File: src/rtl/mmbf_cfg_loader.sv
// Streams the halfband cascade configuration image from coefficient memory.
// Optional WAIT_DONE watchdog enabled by defining MMBF_CFG_TIMEOUT_EN.
module mmbf_cfg_loader #(
  parameter int NMHBF_MAX        = 5,
  parameter int COEFF_WIDTH      = 24,
  parameter int FILTER_MAX_ORDER = 32,
  parameter int CFG_LEN          = (FILTER_MAX_ORDER + 3) * NMHBF_MAX,
  parameter int CFG_ADDR_WIDTH   = 8,
  parameter int TIMEOUT_CYCLES   = 4096
) (
  input  logic                      CLK,
  input  logic                      RST,
  input  logic                      Cfg_Start,
  output logic                      Cfg_Busy,
  output logic                      Cfg_Done,
  output logic                      Cfg_Error,
  output logic                      Mem_Rd_En,
  output logic [CFG_ADDR_WIDTH-1:0] Mem_Addr,
  input  logic [COEFF_WIDTH-1:0]    Mem_Data,
  output logic                      isConfig,
  input  logic                      isConfigACK,
  input  logic                      isConfigDone,
  output logic [COEFF_WIDTH-1:0]    Data_Config
);

  localparam int AW = CFG_ADDR_WIDTH;
  localparam int W  = COEFF_WIDTH;
  localparam logic [AW-1:0] LAST = AW'(CFG_LEN - 1);

  typedef enum logic [1:0] {
    S_IDLE,
    S_PRIME,
    S_SEND,
    S_WAIT
  } state_e;

  state_e        state_q;
  logic          busy_q;
  logic          done_q;
  logic          dvld_q;
  logic          rd_end_q;
  logic          out_v_q;
  logic          spr_v_q;
  logic [AW-1:0] rd_ptr_q;
  logic [AW-1:0] snd_cnt_q;
  logic [W-1:0]  out_q;
  logic [W-1:0]  spr_q;

  logic          ack;
  logic          rd_en;
  logic [1:0]    occ;

`ifdef MMBF_CFG_TIMEOUT_EN
  localparam int TW = $clog2(TIMEOUT_CYCLES) + 1;
  localparam logic [TW-1:0] TMO_LAST = TW'(TIMEOUT_CYCLES - 1);
  logic          err_q;
  logic [TW-1:0] tmo_q;
  assign Cfg_Error = err_q;
`else
  logic unused_tmo;
  assign unused_tmo = (TIMEOUT_CYCLES > 0);
  assign Cfg_Error  = 1'b0;
`endif

  // Prefetch: read whenever a buffer slot (out, spare, or in-flight)
  // frees up this cycle; the read is a same-cycle response to ACK so
  // a sustained ACK sees one word per cycle.
  always_comb begin
    ack   = (state_q == S_SEND) && out_v_q && isConfigACK;
    occ   = 2'(out_v_q) + 2'(spr_v_q) + 2'(dvld_q);
    rd_en = 1'b0;
    if ((state_q == S_PRIME || state_q == S_SEND) && !rd_end_q)
      rd_en = ack ? (occ != 2'd3) : (occ < 2'd2);
  end

  // Transfer FSM, read pointer, output/spare word registers.
  always_ff @(posedge CLK) begin
    if (RST) begin
      state_q   <= S_IDLE;
      busy_q    <= 1'b0;
      done_q    <= 1'b0;
      dvld_q    <= 1'b0;
      rd_end_q  <= 1'b0;
      out_v_q   <= 1'b0;
      spr_v_q   <= 1'b0;
      rd_ptr_q  <= '0;
      snd_cnt_q <= '0;
      out_q     <= '0;
      spr_q     <= '0;
`ifdef MMBF_CFG_TIMEOUT_EN
      err_q     <= 1'b0;
      tmo_q     <= '0;
`endif
    end else begin
      done_q <= 1'b0;
      dvld_q <= rd_en;
      if (rd_en) begin
        if (rd_ptr_q == LAST)
          rd_end_q <= 1'b1;
        else
          rd_ptr_q <= rd_ptr_q + AW'(1);
      end
      unique case (state_q)
        S_IDLE: begin
          if (Cfg_Start) begin
            state_q   <= S_PRIME;
            busy_q    <= 1'b1;
            rd_ptr_q  <= '0;
            rd_end_q  <= 1'b0;
            snd_cnt_q <= '0;
`ifdef MMBF_CFG_TIMEOUT_EN
            err_q     <= 1'b0;
`endif
          end
        end
        S_PRIME: begin
          if (dvld_q) begin
            out_q   <= Mem_Data;
            out_v_q <= 1'b1;
            state_q <= S_SEND;
          end
        end
        S_SEND: begin
          if (ack) begin
            if (snd_cnt_q == LAST) begin
              out_q   <= '0;
              out_v_q <= 1'b0;
              spr_v_q <= 1'b0;
              state_q <= S_WAIT;
`ifdef MMBF_CFG_TIMEOUT_EN
              tmo_q   <= '0;
`endif
            end else begin
              snd_cnt_q <= snd_cnt_q + AW'(1);
              if (spr_v_q) begin
                out_q   <= spr_q;
                spr_q   <= Mem_Data;
                spr_v_q <= dvld_q;
              end else begin
                out_q   <= Mem_Data;
              end
            end
          end else if (dvld_q) begin
            spr_q   <= Mem_Data;
            spr_v_q <= 1'b1;
          end
        end
        S_WAIT: begin
          if (isConfigDone) begin
            done_q  <= 1'b1;
            busy_q  <= 1'b0;
            state_q <= S_IDLE;
          end
`ifdef MMBF_CFG_TIMEOUT_EN
          else if (tmo_q == TMO_LAST) begin
            err_q   <= 1'b1;
            busy_q  <= 1'b0;
            state_q <= S_IDLE;
          end else begin
            tmo_q <= tmo_q + TW'(1);
          end
`endif
        end
      endcase
    end
  end

  assign Cfg_Busy    = busy_q;
  assign Cfg_Done    = done_q;
  assign Mem_Rd_En   = rd_en;
  assign Mem_Addr    = rd_ptr_q;
  assign isConfig    = out_v_q;
  assign Data_Config = out_q;

endmodule

File: config.mk
export PLATFORM = ihp-sg13g2
export DESIGN_NAME = mmbf_cfg_loader
export DESIGN_NICKNAME = d
export VERILOG_FILES = /design/src/rtl/mmbf_cfg_loader.sv
export SDC_FILE = /design/constraint.sdc
export NUM_CORES = 1
export LEC_CHECK = 0
export ABC_AREA = 1
export BUFFER_PORTS_ARGS = -buffer_cell sg13g2_buf_2
export CORE_MARGIN = 22
export CORE_UTILIZATION = 30
export DETAILED_ROUTE_END_ITERATION = 10
export PLACE_DENSITY = 0.52
export SYNTH_ARGS = -nofsm -noshare
export SYNTH_HDL_FRONTEND = slang
export SYNTH_SLANG_ARGS = --single-unit
File: constraint.sdc
create_clock -name CLK -period 3.7 [get_ports CLK]
set_input_delay 0.37 -clock CLK [delete_from_list [all_inputs] [get_ports CLK]]
set_output_delay 0.37 -clock CLK [all_outputs]
set_load 0.1 [all_outputs]
==> summary by stage, run 1 <==
CTS
The later pin in the worst-skew pair is clocked with a latency of 310 ps. In this run the deepest clock path goes through 2 buffers. The buffer cell driving the clock tree root is sg13g2_buf_8. The total number of clock tree sinks is 72. The number of setup buffers added after CTS is 0. TritonCTS built the clock tree. The total clock buffers created by CTS is 17.

After clock tree synthesis, the clock-pin slew on the worst setup and hold paths is 30 ps. The H-tree depth is 4. The number of resized instances in the post-cts repair step is 0. The number of buffers added to fix hold violations after cts is 0.

STA
Setup repair after global routing left no endpoint under its margin. The worst clock skew is 24.8 ps. Setup violations remaining at the end of the flow were counted as 0. Hold is met by 247 ps. The total negative setup slack is 0 ps.

The number of failing hold endpoints at the final stage is 0. The max-fanout violation count is 1. The final number of max-transition violations came to 0. For the finished layout, the period the worst path requires is 1810 ps. At the pin with the least slew margin, the transition time is 227 ps. The relative slew slack is 91.0%.

The maximum clock frequency is 554 MHz. The part of the cycle the worst path needs is 48.8%.

Setup path
The signal on the critical path passes through inv_2 > nor2_2 > o21ai_1 > a21oi_1 > buf_1 > buf_1 > buf_1 > buf_1 > buf_1 > o21ai_1 > a21oi_1. The cell type with the highest occurrence count on the critical path is sg13g2_buf_1. The category of the worst setup path capture point is a flip-flop. The largest individual stage delay along the critical path comes from the cell sg13g2_dfrbpq_1. The largest single stage delay on the critical path is 240 ps. The worst setup path is launched from a flip-flop. The arrival time at the worst endpoint is 1990 ps. The worst setup path is of the reg -> reg kind. Of all nets on the critical path, the largest fanout is 8. For the worst setup path, the data required time is 3880 ps.

Synth
Counting every instance in the synthesized netlist gives 443. Of the synthesized area, sequential elements account for 53.8%. For this run, the number of Yosys warnings is 1. Summing every instance area after synthesis gives 0.00656 mm^2. The number of distinct library cell variants in the gate-level netlist after synthesis is 26.

Among all flip-flop cells after synthesis, the most frequent one is sg13g2_dfrbpq_1. Counting flops and latches in the post-synthesis netlist gives 72. The average footprint of a synthesized cell is 14.8 um^2.

Layout
The number of fill cells in the layout is 1378. In the final layout, the share of cells above drive strength 1 is 14.6%. After routing the design area is 0.00853 mm^2. After the last flow step, the layout net total stands at 638. The layout-stage area growth over the synthesis result is 30.1%. 0 antenna diodes ended up in the layout.

The combined area of the multi-input logic cells is 0.00253 mm^2. The area occupied by registers is 0.00353 mm^2. The post-layout instance count excluding filler cells is 615.

Placement
The global placer's final weighted congestion is 0.498. Detailed placement ended at an HPWL of 10800 um. The total instance count after detailed placement is 590.

In this run the tool buffered the top-level ports with 64 buffer cells. In this run the cell area measured after placement is 0.00774 mm^2.

Global routing
The number of antenna violations at the first check in global routing came to 0. The leftover overflow at the end of global routing is 0. The maximum number of pins on one net before global-route repair is 17. The first-pass GRT wire length is 21400 um. The number of global-route vias before repair is 3321. The total global-route track usage is 5.25%.

Die
Tap insertion was completed with 0 tapcells. The floorplan step set the die height to 192 um. The die covers 0.0368 mm^2.

The number of top-level pins is 66. The total area inside the core boundary comes to 0.0212 mm^2. The row count is 38.

The starting density of the core is 31.0%. The die is 192 um wide.

Power
Overall power consumption after layout is estimated at 0.00318 W. The largest voltage drop on the vdd net is 0.00970 V. The leakage power figure is 824 nW. Power spread over the standard cell area amounts to 373 mW/mm^2.

Detailed routing
Using the TritonRoute via totals, the vias-per-cell ratio works out to 5.29. After detailed routing, the number of remaining DRC violations is 0. The iteration count of the initial detailed-routing pass is 4. Summed over all layers, the routed wires come to 13700 um.

The remaining antenna violation count is 0. The final routed wire length divided by cell count is 22.2 um. In this run, the number of DRC markers left after iteration 0 of detailed routing was 140. The overall via count from detail_route is 3251.

Hold path
The worst min-delay path class is in -> reg.

Outcome
The checks that failed: max-fanout violations. The flow ran to the end, but the final reports show violations.

Job
The max-cap violation count is 0.
==> where the power goes <==
| group | total [W] | internal (W) | switching, W |
|---|---|---|---|
| combinational | 0.000928 | 0.000206 | 0.000721 |
| sequential | 0.00133 | 0.00127 | 0.0000588 |
| clock | 0.000927 | 0.000653 | 0.000273 |
| total | 0.00318 | 0.00213 | 0.00105 |
==> final cells by class <==
cell class / count / share of cell area (%)
inverter: 58 / 3.74
sequential: 72 / 41.4
multi-input combinational: 289 / 29.7
timing repair buffer: 98 / 9.70
tie: 73 / 6.21
clock inverter: 8 / 0.511
clock buffer: 17 / 8.79
==> sequential cells by signal, indices dropped and copies added (netlist names), 2 cells and up <==
register	flops
Mem_Addr	8
snd_cnt_q	8
state_q	2
Data_Config	24
spr_q	24
==> cell usage after synthesis, types with 2 or more instances <==
| library cell | n | area share (%) |
|---|---|---|
| sg13g2_nand4_1 | 4 | 0.66 |
| sg13g2_buf_1 | 20 | 2.2 |
| sg13g2_nor3_1 | 10 | 1.4 |
| sg13g2_a22oi_1 | 8 | 1.3 |
| sg13g2_nor4_1 | 2 | 0.33 |
| sg13g2_nand3_1 | 4 | 0.55 |
| sg13g2_a221oi_1 | 2 | 0.44 |
| sg13g2_inv_2 | 2 | 0.22 |
| sg13g2_inv_1 | 56 | 4.6 |
| sg13g2_buf_2 | 2 | 0.28 |
| sg13g2_nand2_2 | 3 | 0.50 |
| sg13g2_nor2b_2 | 2 | 0.39 |
| sg13g2_o21ai_1 | 71 | 9.8 |
| sg13g2_xnor2_1 | 2 | 0.44 |
| sg13g2_nor2_1 | 24 | 2.7 |
| sg13g2_nand2_1 | 65 | 7.2 |
| sg13g2_nor2b_1 | 3 | 0.42 |
| sg13g2_dfrbpq_1 | 72 | 54 |
| sg13g2_nand2b_1 | 10 | 1.4 |
| sg13g2_a21oi_1 | 75 | 10 |
==> routing by layer <==
metal   part of all wire [%]  global-route usage, %  wire length [um]
Metal4                   1.5                      0               209
Metal3                    42                   8.08              5700
Metal2                    56                   13.5              7710
Metal5                  0.26                      0                35
==> cells in the final DEF, fill, tap and decap left out, drive strengths merged <==
| master | synthesis | layout |
|---|---|---|
| tielo | 1 | 1 |
| nor2 | 25 | 25 |
| o21ai | 71 | 71 |
| nor2b | 5 | 5 |
| and2 | 1 | 1 |
| a22oi | 8 | 8 |
| buf | 22 | 115 |
| nand3b | 1 | 1 |
| nor3 | 11 | 11 |
| nand4 | 4 | 4 |
| tiehi | 1 | 72 |
| a221oi | 2 | 2 |
| nand2 | 68 | 68 |
| dfrbpq | 72 | 72 |
| nor4 | 2 | 2 |
| inv | 58 | 66 |
| nand2b | 10 | 10 |
| xnor2 | 2 | 2 |
| nand3 | 4 | 4 |
| a21oi | 75 | 75 |
==> critical path, delay by kind of cell, from the launching register on <==
family / cells / cell delay, ps
buf+inv: 6 / 880
compound gates: 4 / 390
flops: 1 / 240
simple gates: 1 / 160
==> cells by family (layout without fill, tap and decap cells) <==
| group | Yosys count | count (layout) | synth area share, % |
|---|---|---|---|
| AOI/OAI and AO/OA | 156 | 156 | 22.0 |
| and+or+nand+nor | 131 | 131 | 16.2 |
| buffers and inverters | 80 | 181 | 7.36 |
| DFF | 72 | 72 | 53.8 |
| other | 2 | 73 | 0.221 |
| xor gates and xnor gates | 2 | 2 | 0.443 |
==> metrics by stage <==
step | setup slack (ps) | util, %
floorplan | 2150 | -
global placement | 1900 | 36.6
detailed placement | 1800 | 36.6
CTS | 1900 | 40.3
global route | 1740 | 40.3
finish | 1890 | 40.3
==> final timing paths <==
check                    start            to  slack, ps  cells after the start
setup / recovery    state_q[1]     spr_q[23]       1890                     11
hold / removal             RST       spr_v_q        250                      2
setup reg to reg    state_q[1]     spr_q[23]       1890                     11
hold reg to reg   snd_cnt_q[5]  snd_cnt_q[5]        300                      2
No activity file was read; power rests on OpenSTA's default activity.
==> run 2: changes to the inputs <==
--- a/config.mk
+++ b/config.mk
@@ -10,7 +10,7 @@
 export CORE_MARGIN = 22
 export CORE_UTILIZATION = 30
 export DETAILED_ROUTE_END_ITERATION = 10
-export PLACE_DENSITY = 0.52
+export PLACE_DENSITY = 0.54
 export SYNTH_ARGS = -nofsm -noshare
 export SYNTH_HDL_FRONTEND = slang
 export SYNTH_SLANG_ARGS = --single-unit
==> constraint.sdc (replaced) <==
create_clock -name CLK -period 1.48 [get_ports CLK]
set_input_delay 0.148 -clock CLK [delete_from_list [all_inputs] [get_ports CLK]]
set_output_delay 0.148 -clock CLK [all_outputs]
set_load 0.1 [all_outputs]
==> summary by stage, run 2 (synthesis results as in run 1) <==
Global routing
The first-pass GRT wire length is 20800 um. The number of antenna violations at the first check in global routing is 0. The leftover overflow at the end of global routing is 0. The maximum number of pins on one net before global-route repair is 17.

Global routing consumed, over all layers together, 5.08% of the routing resources. The number of global-route vias before repair is 3491.

STA
Headroom to the max-slew limit came out at 90.6%. The max-fanout violation count was 1. The number of failing hold endpoints at the final stage was 0. The transition time at the pin with the least slew margin is 237 ps. The part of the cycle the worst path needs is 90.5%. The minimum clock period is 1340 ps. Setup repair after global routing left no endpoint under its margin. The total negative setup slack is 0 ps. The final number of max-transition violations was 0. Setup violations remaining at the end of the flow were counted as 0.

The maximum clock frequency is 746 MHz. For the final database, setup skew stands at 18.6 ps.

Setup path
The largest fanout on the critical path is 7. The capturing point of the worst reg2reg path is Mem_Addr[7]. On the critical path the largest part of the delay comes from simple AND/OR/NAND/NOR gates. The critical path in this run is classified as reg -> reg. The worst reg-to-reg path cell count is 10. The category of the worst setup path capture point is a flip-flop. The launch instance of the worst register-to-register path is state_q[1]. STA classifies the critical path startpoint as a flip-flop. The arrival time at the worst endpoint is 1510 ps. The cell that appears most often on the critical path is sg13g2_nand2_2. For this design, the slowest cell found on the critical path is sg13g2_dfrbpq_1. In this design, the stage delay of the slowest critical-path cell is 240 ps. The count of buffering cells on the critical path with inverters included is 2. The required arrival time at the worst endpoint is 1650 ps.

Walking the worst path, the cells encountered are inv_2 > nor2_2 > nand2_2 > nand2_2 > nand4_1 > buf_2 > nor3_2 > nand3_1 > nand2b_1 > nor2b_2. For flop-to-flop paths, the worst setup slack is 140 ps.

Layout
The combined area of the multi-input logic cells is 0.00253 mm^2. In the final design database the tool counted 648 nets. The area growth from synthesis to layout is 31.9%. The fraction of the core area covered by cells at the end of the flow is 40.9%.

Leaving out fill and tap cells, the most frequent cell in the layout is sg13g2_a21oi_1. The number of antenna diodes in the final layout is 0. Fill cells in the final layout number 1373. In the layout the commonest cells are sg13g2_a21oi_1 (75), sg13g2_dfrbpq_1 (72), sg13g2_tiehi (72). Of the cells placed in the final design, the portion with a size suffix greater than 1 is 15.4%. Summing all flip-flop and latch instances after layout gives 0.00353 mm^2.

Die
The die is 192 um tall. The die footprint is 0.0368 mm^2. The core region is 0.0212 mm^2. Across the placement rows, the number of tap cells is 0. The width of the die is 192 um. The starting density of the core is 31.0%.

Row generation in the floorplan step produced 38 rows. Pin placement for this block handled 66 I/O pins.

Detailed routing
Dividing the detail-routed wire length by the instance count gives 21.2 um. The iteration count of the initial detailed-routing pass is 5. The overall via count from detail_route is 3297. The number of DRC violations after detailed-routing iteration 0 is 110. The total length of routed wires is 13200 um. Once detail routing completed, the nets flagged for antenna violations numbered 0. The detail-routed via count per cell is 5.28.

After detailed routing, the number of remaining DRC violations is 0.

Hold path
The worst hold path endpoint is spr_q[15]. The hold path depth is 3. The worst min-delay path class is in -> reg.

The worst hold path begins at Mem_Data[15].

Outcome
The flow ran to the end, but the final reports show violations. The final reports fail on max-fanout violations.

CTS
Buffers inserted during clock tree synthesis total 17. The later pin in the worst-skew pair is clocked with a latency of 310 ps. The maximum clock path buffer count is 2. The clock drives 72 sinks. The cell sitting at the root of the clock tree is a sg13g2_buf_8.

The number of buffers added to fix hold violations after cts is 0. After clock tree synthesis, the clock-pin slew on the worst setup and hold paths is 30 ps. In this run the number of H-tree levels came out at 4. TritonCTS built the clock tree.

Power
The total power divided by cell area is 933 mW/mm^2. The leakage power figure is 814 nW. Summing internal, switching and leakage power gives 0.00807 W.

IR analysis of the VDD net gives a maximum drop of 0.0224 V.

Placement
The total half-perimeter wirelength after legalization and detailed placement is 10400 um. The number of buffer cells added on primary ports is 64. At the end of routability-driven placement, the weighted congestion stood at 0.508.

Job
The max-cap violation count is 0.
## run 2: changes by cell type in the layout (fill, tap and decap cells not counted), sizes merged
cell | before | now
buf | 115 | 125
## run 2: stage by stage
step	area, um^2	cells	hold slack [ps]	setup WS [ps]
2_1_floorplan	7070	514	248	10.5
3_3_place_gp	7790	594	296	188
3_5_place_dp	7790	594	298	93.1
4_1_cts	8590	619	4.42	33.0
5_1_grt	8650	625	6.08	22.5
6_report	8650	625	25.6	140
## run 2: area by class of cell
| class | instances | share of cell area (%) |
|---|---|---|
| Clock buffer | 17 | 8.67 |
| Clock inverter | 8 | 0.504 |
| Inverter | 58 | 3.71 |
| Multi-Input combinational cell | 289 | 29.3 |
| Sequential cell | 72 | 40.8 |
| Tie cell | 73 | 6.13 |
| Timing Repair Buffer | 108 | 10.9 |
## run 2: worst register-to-register path: cells and delay by family, from the launching register on
kind	cells	stage delay [ps]
DFF	1	240
buffers and inverters	2	160
and+or+nand+nor	8	810
## run 2: how the worst max path moves through the flow
stage / start / to / slack (ps) / cells after the start
5_1_grt: state_q[1] / Mem_Addr[7] / 20 / 10
4_1_cts: state_q[1] / Mem_Rd_En / 30 / 7
3_5_place_dp: state_q[1] / Mem_Addr[7] / 90 / 9
2_1_floorplan: isConfig / Mem_Addr[7] / 10 / 9
6_report: state_q[1] / Mem_Addr[7] / 140 / 10
3_3_place_gp: state_q[1] / Mem_Addr[7] / 190 / 9
## run 2: timing repair
item / CTS / global route
gates resized for setup: 0 / 2
setup buffers: 0 / 6
endpoints found under the setup margin: 0 / 8
## run 2: where the power goes
| part | switching, W | total [W] | internal (W) |
|---|---|---|---|
| Combinational | 0.00183 | 0.00245 | 0.000611 |
| Clock | 0.000681 | 0.00231 | 0.00163 |
| Sequential | 0.000145 | 0.00331 | 0.00317 |
## run 2: metal layers
metal | vias up | share of wire, % | track usage [%] | routed length (um)
Metal4 | 0 | 1.3 | 0 | 175
Metal1 | 1815 | - | - | -
Metal3 | 40 | 47 | 8.66 | 6180
Metal2 | 1442 | 52 | 12.0 | 6880
Metal5 | - | 0 | 0 | 0
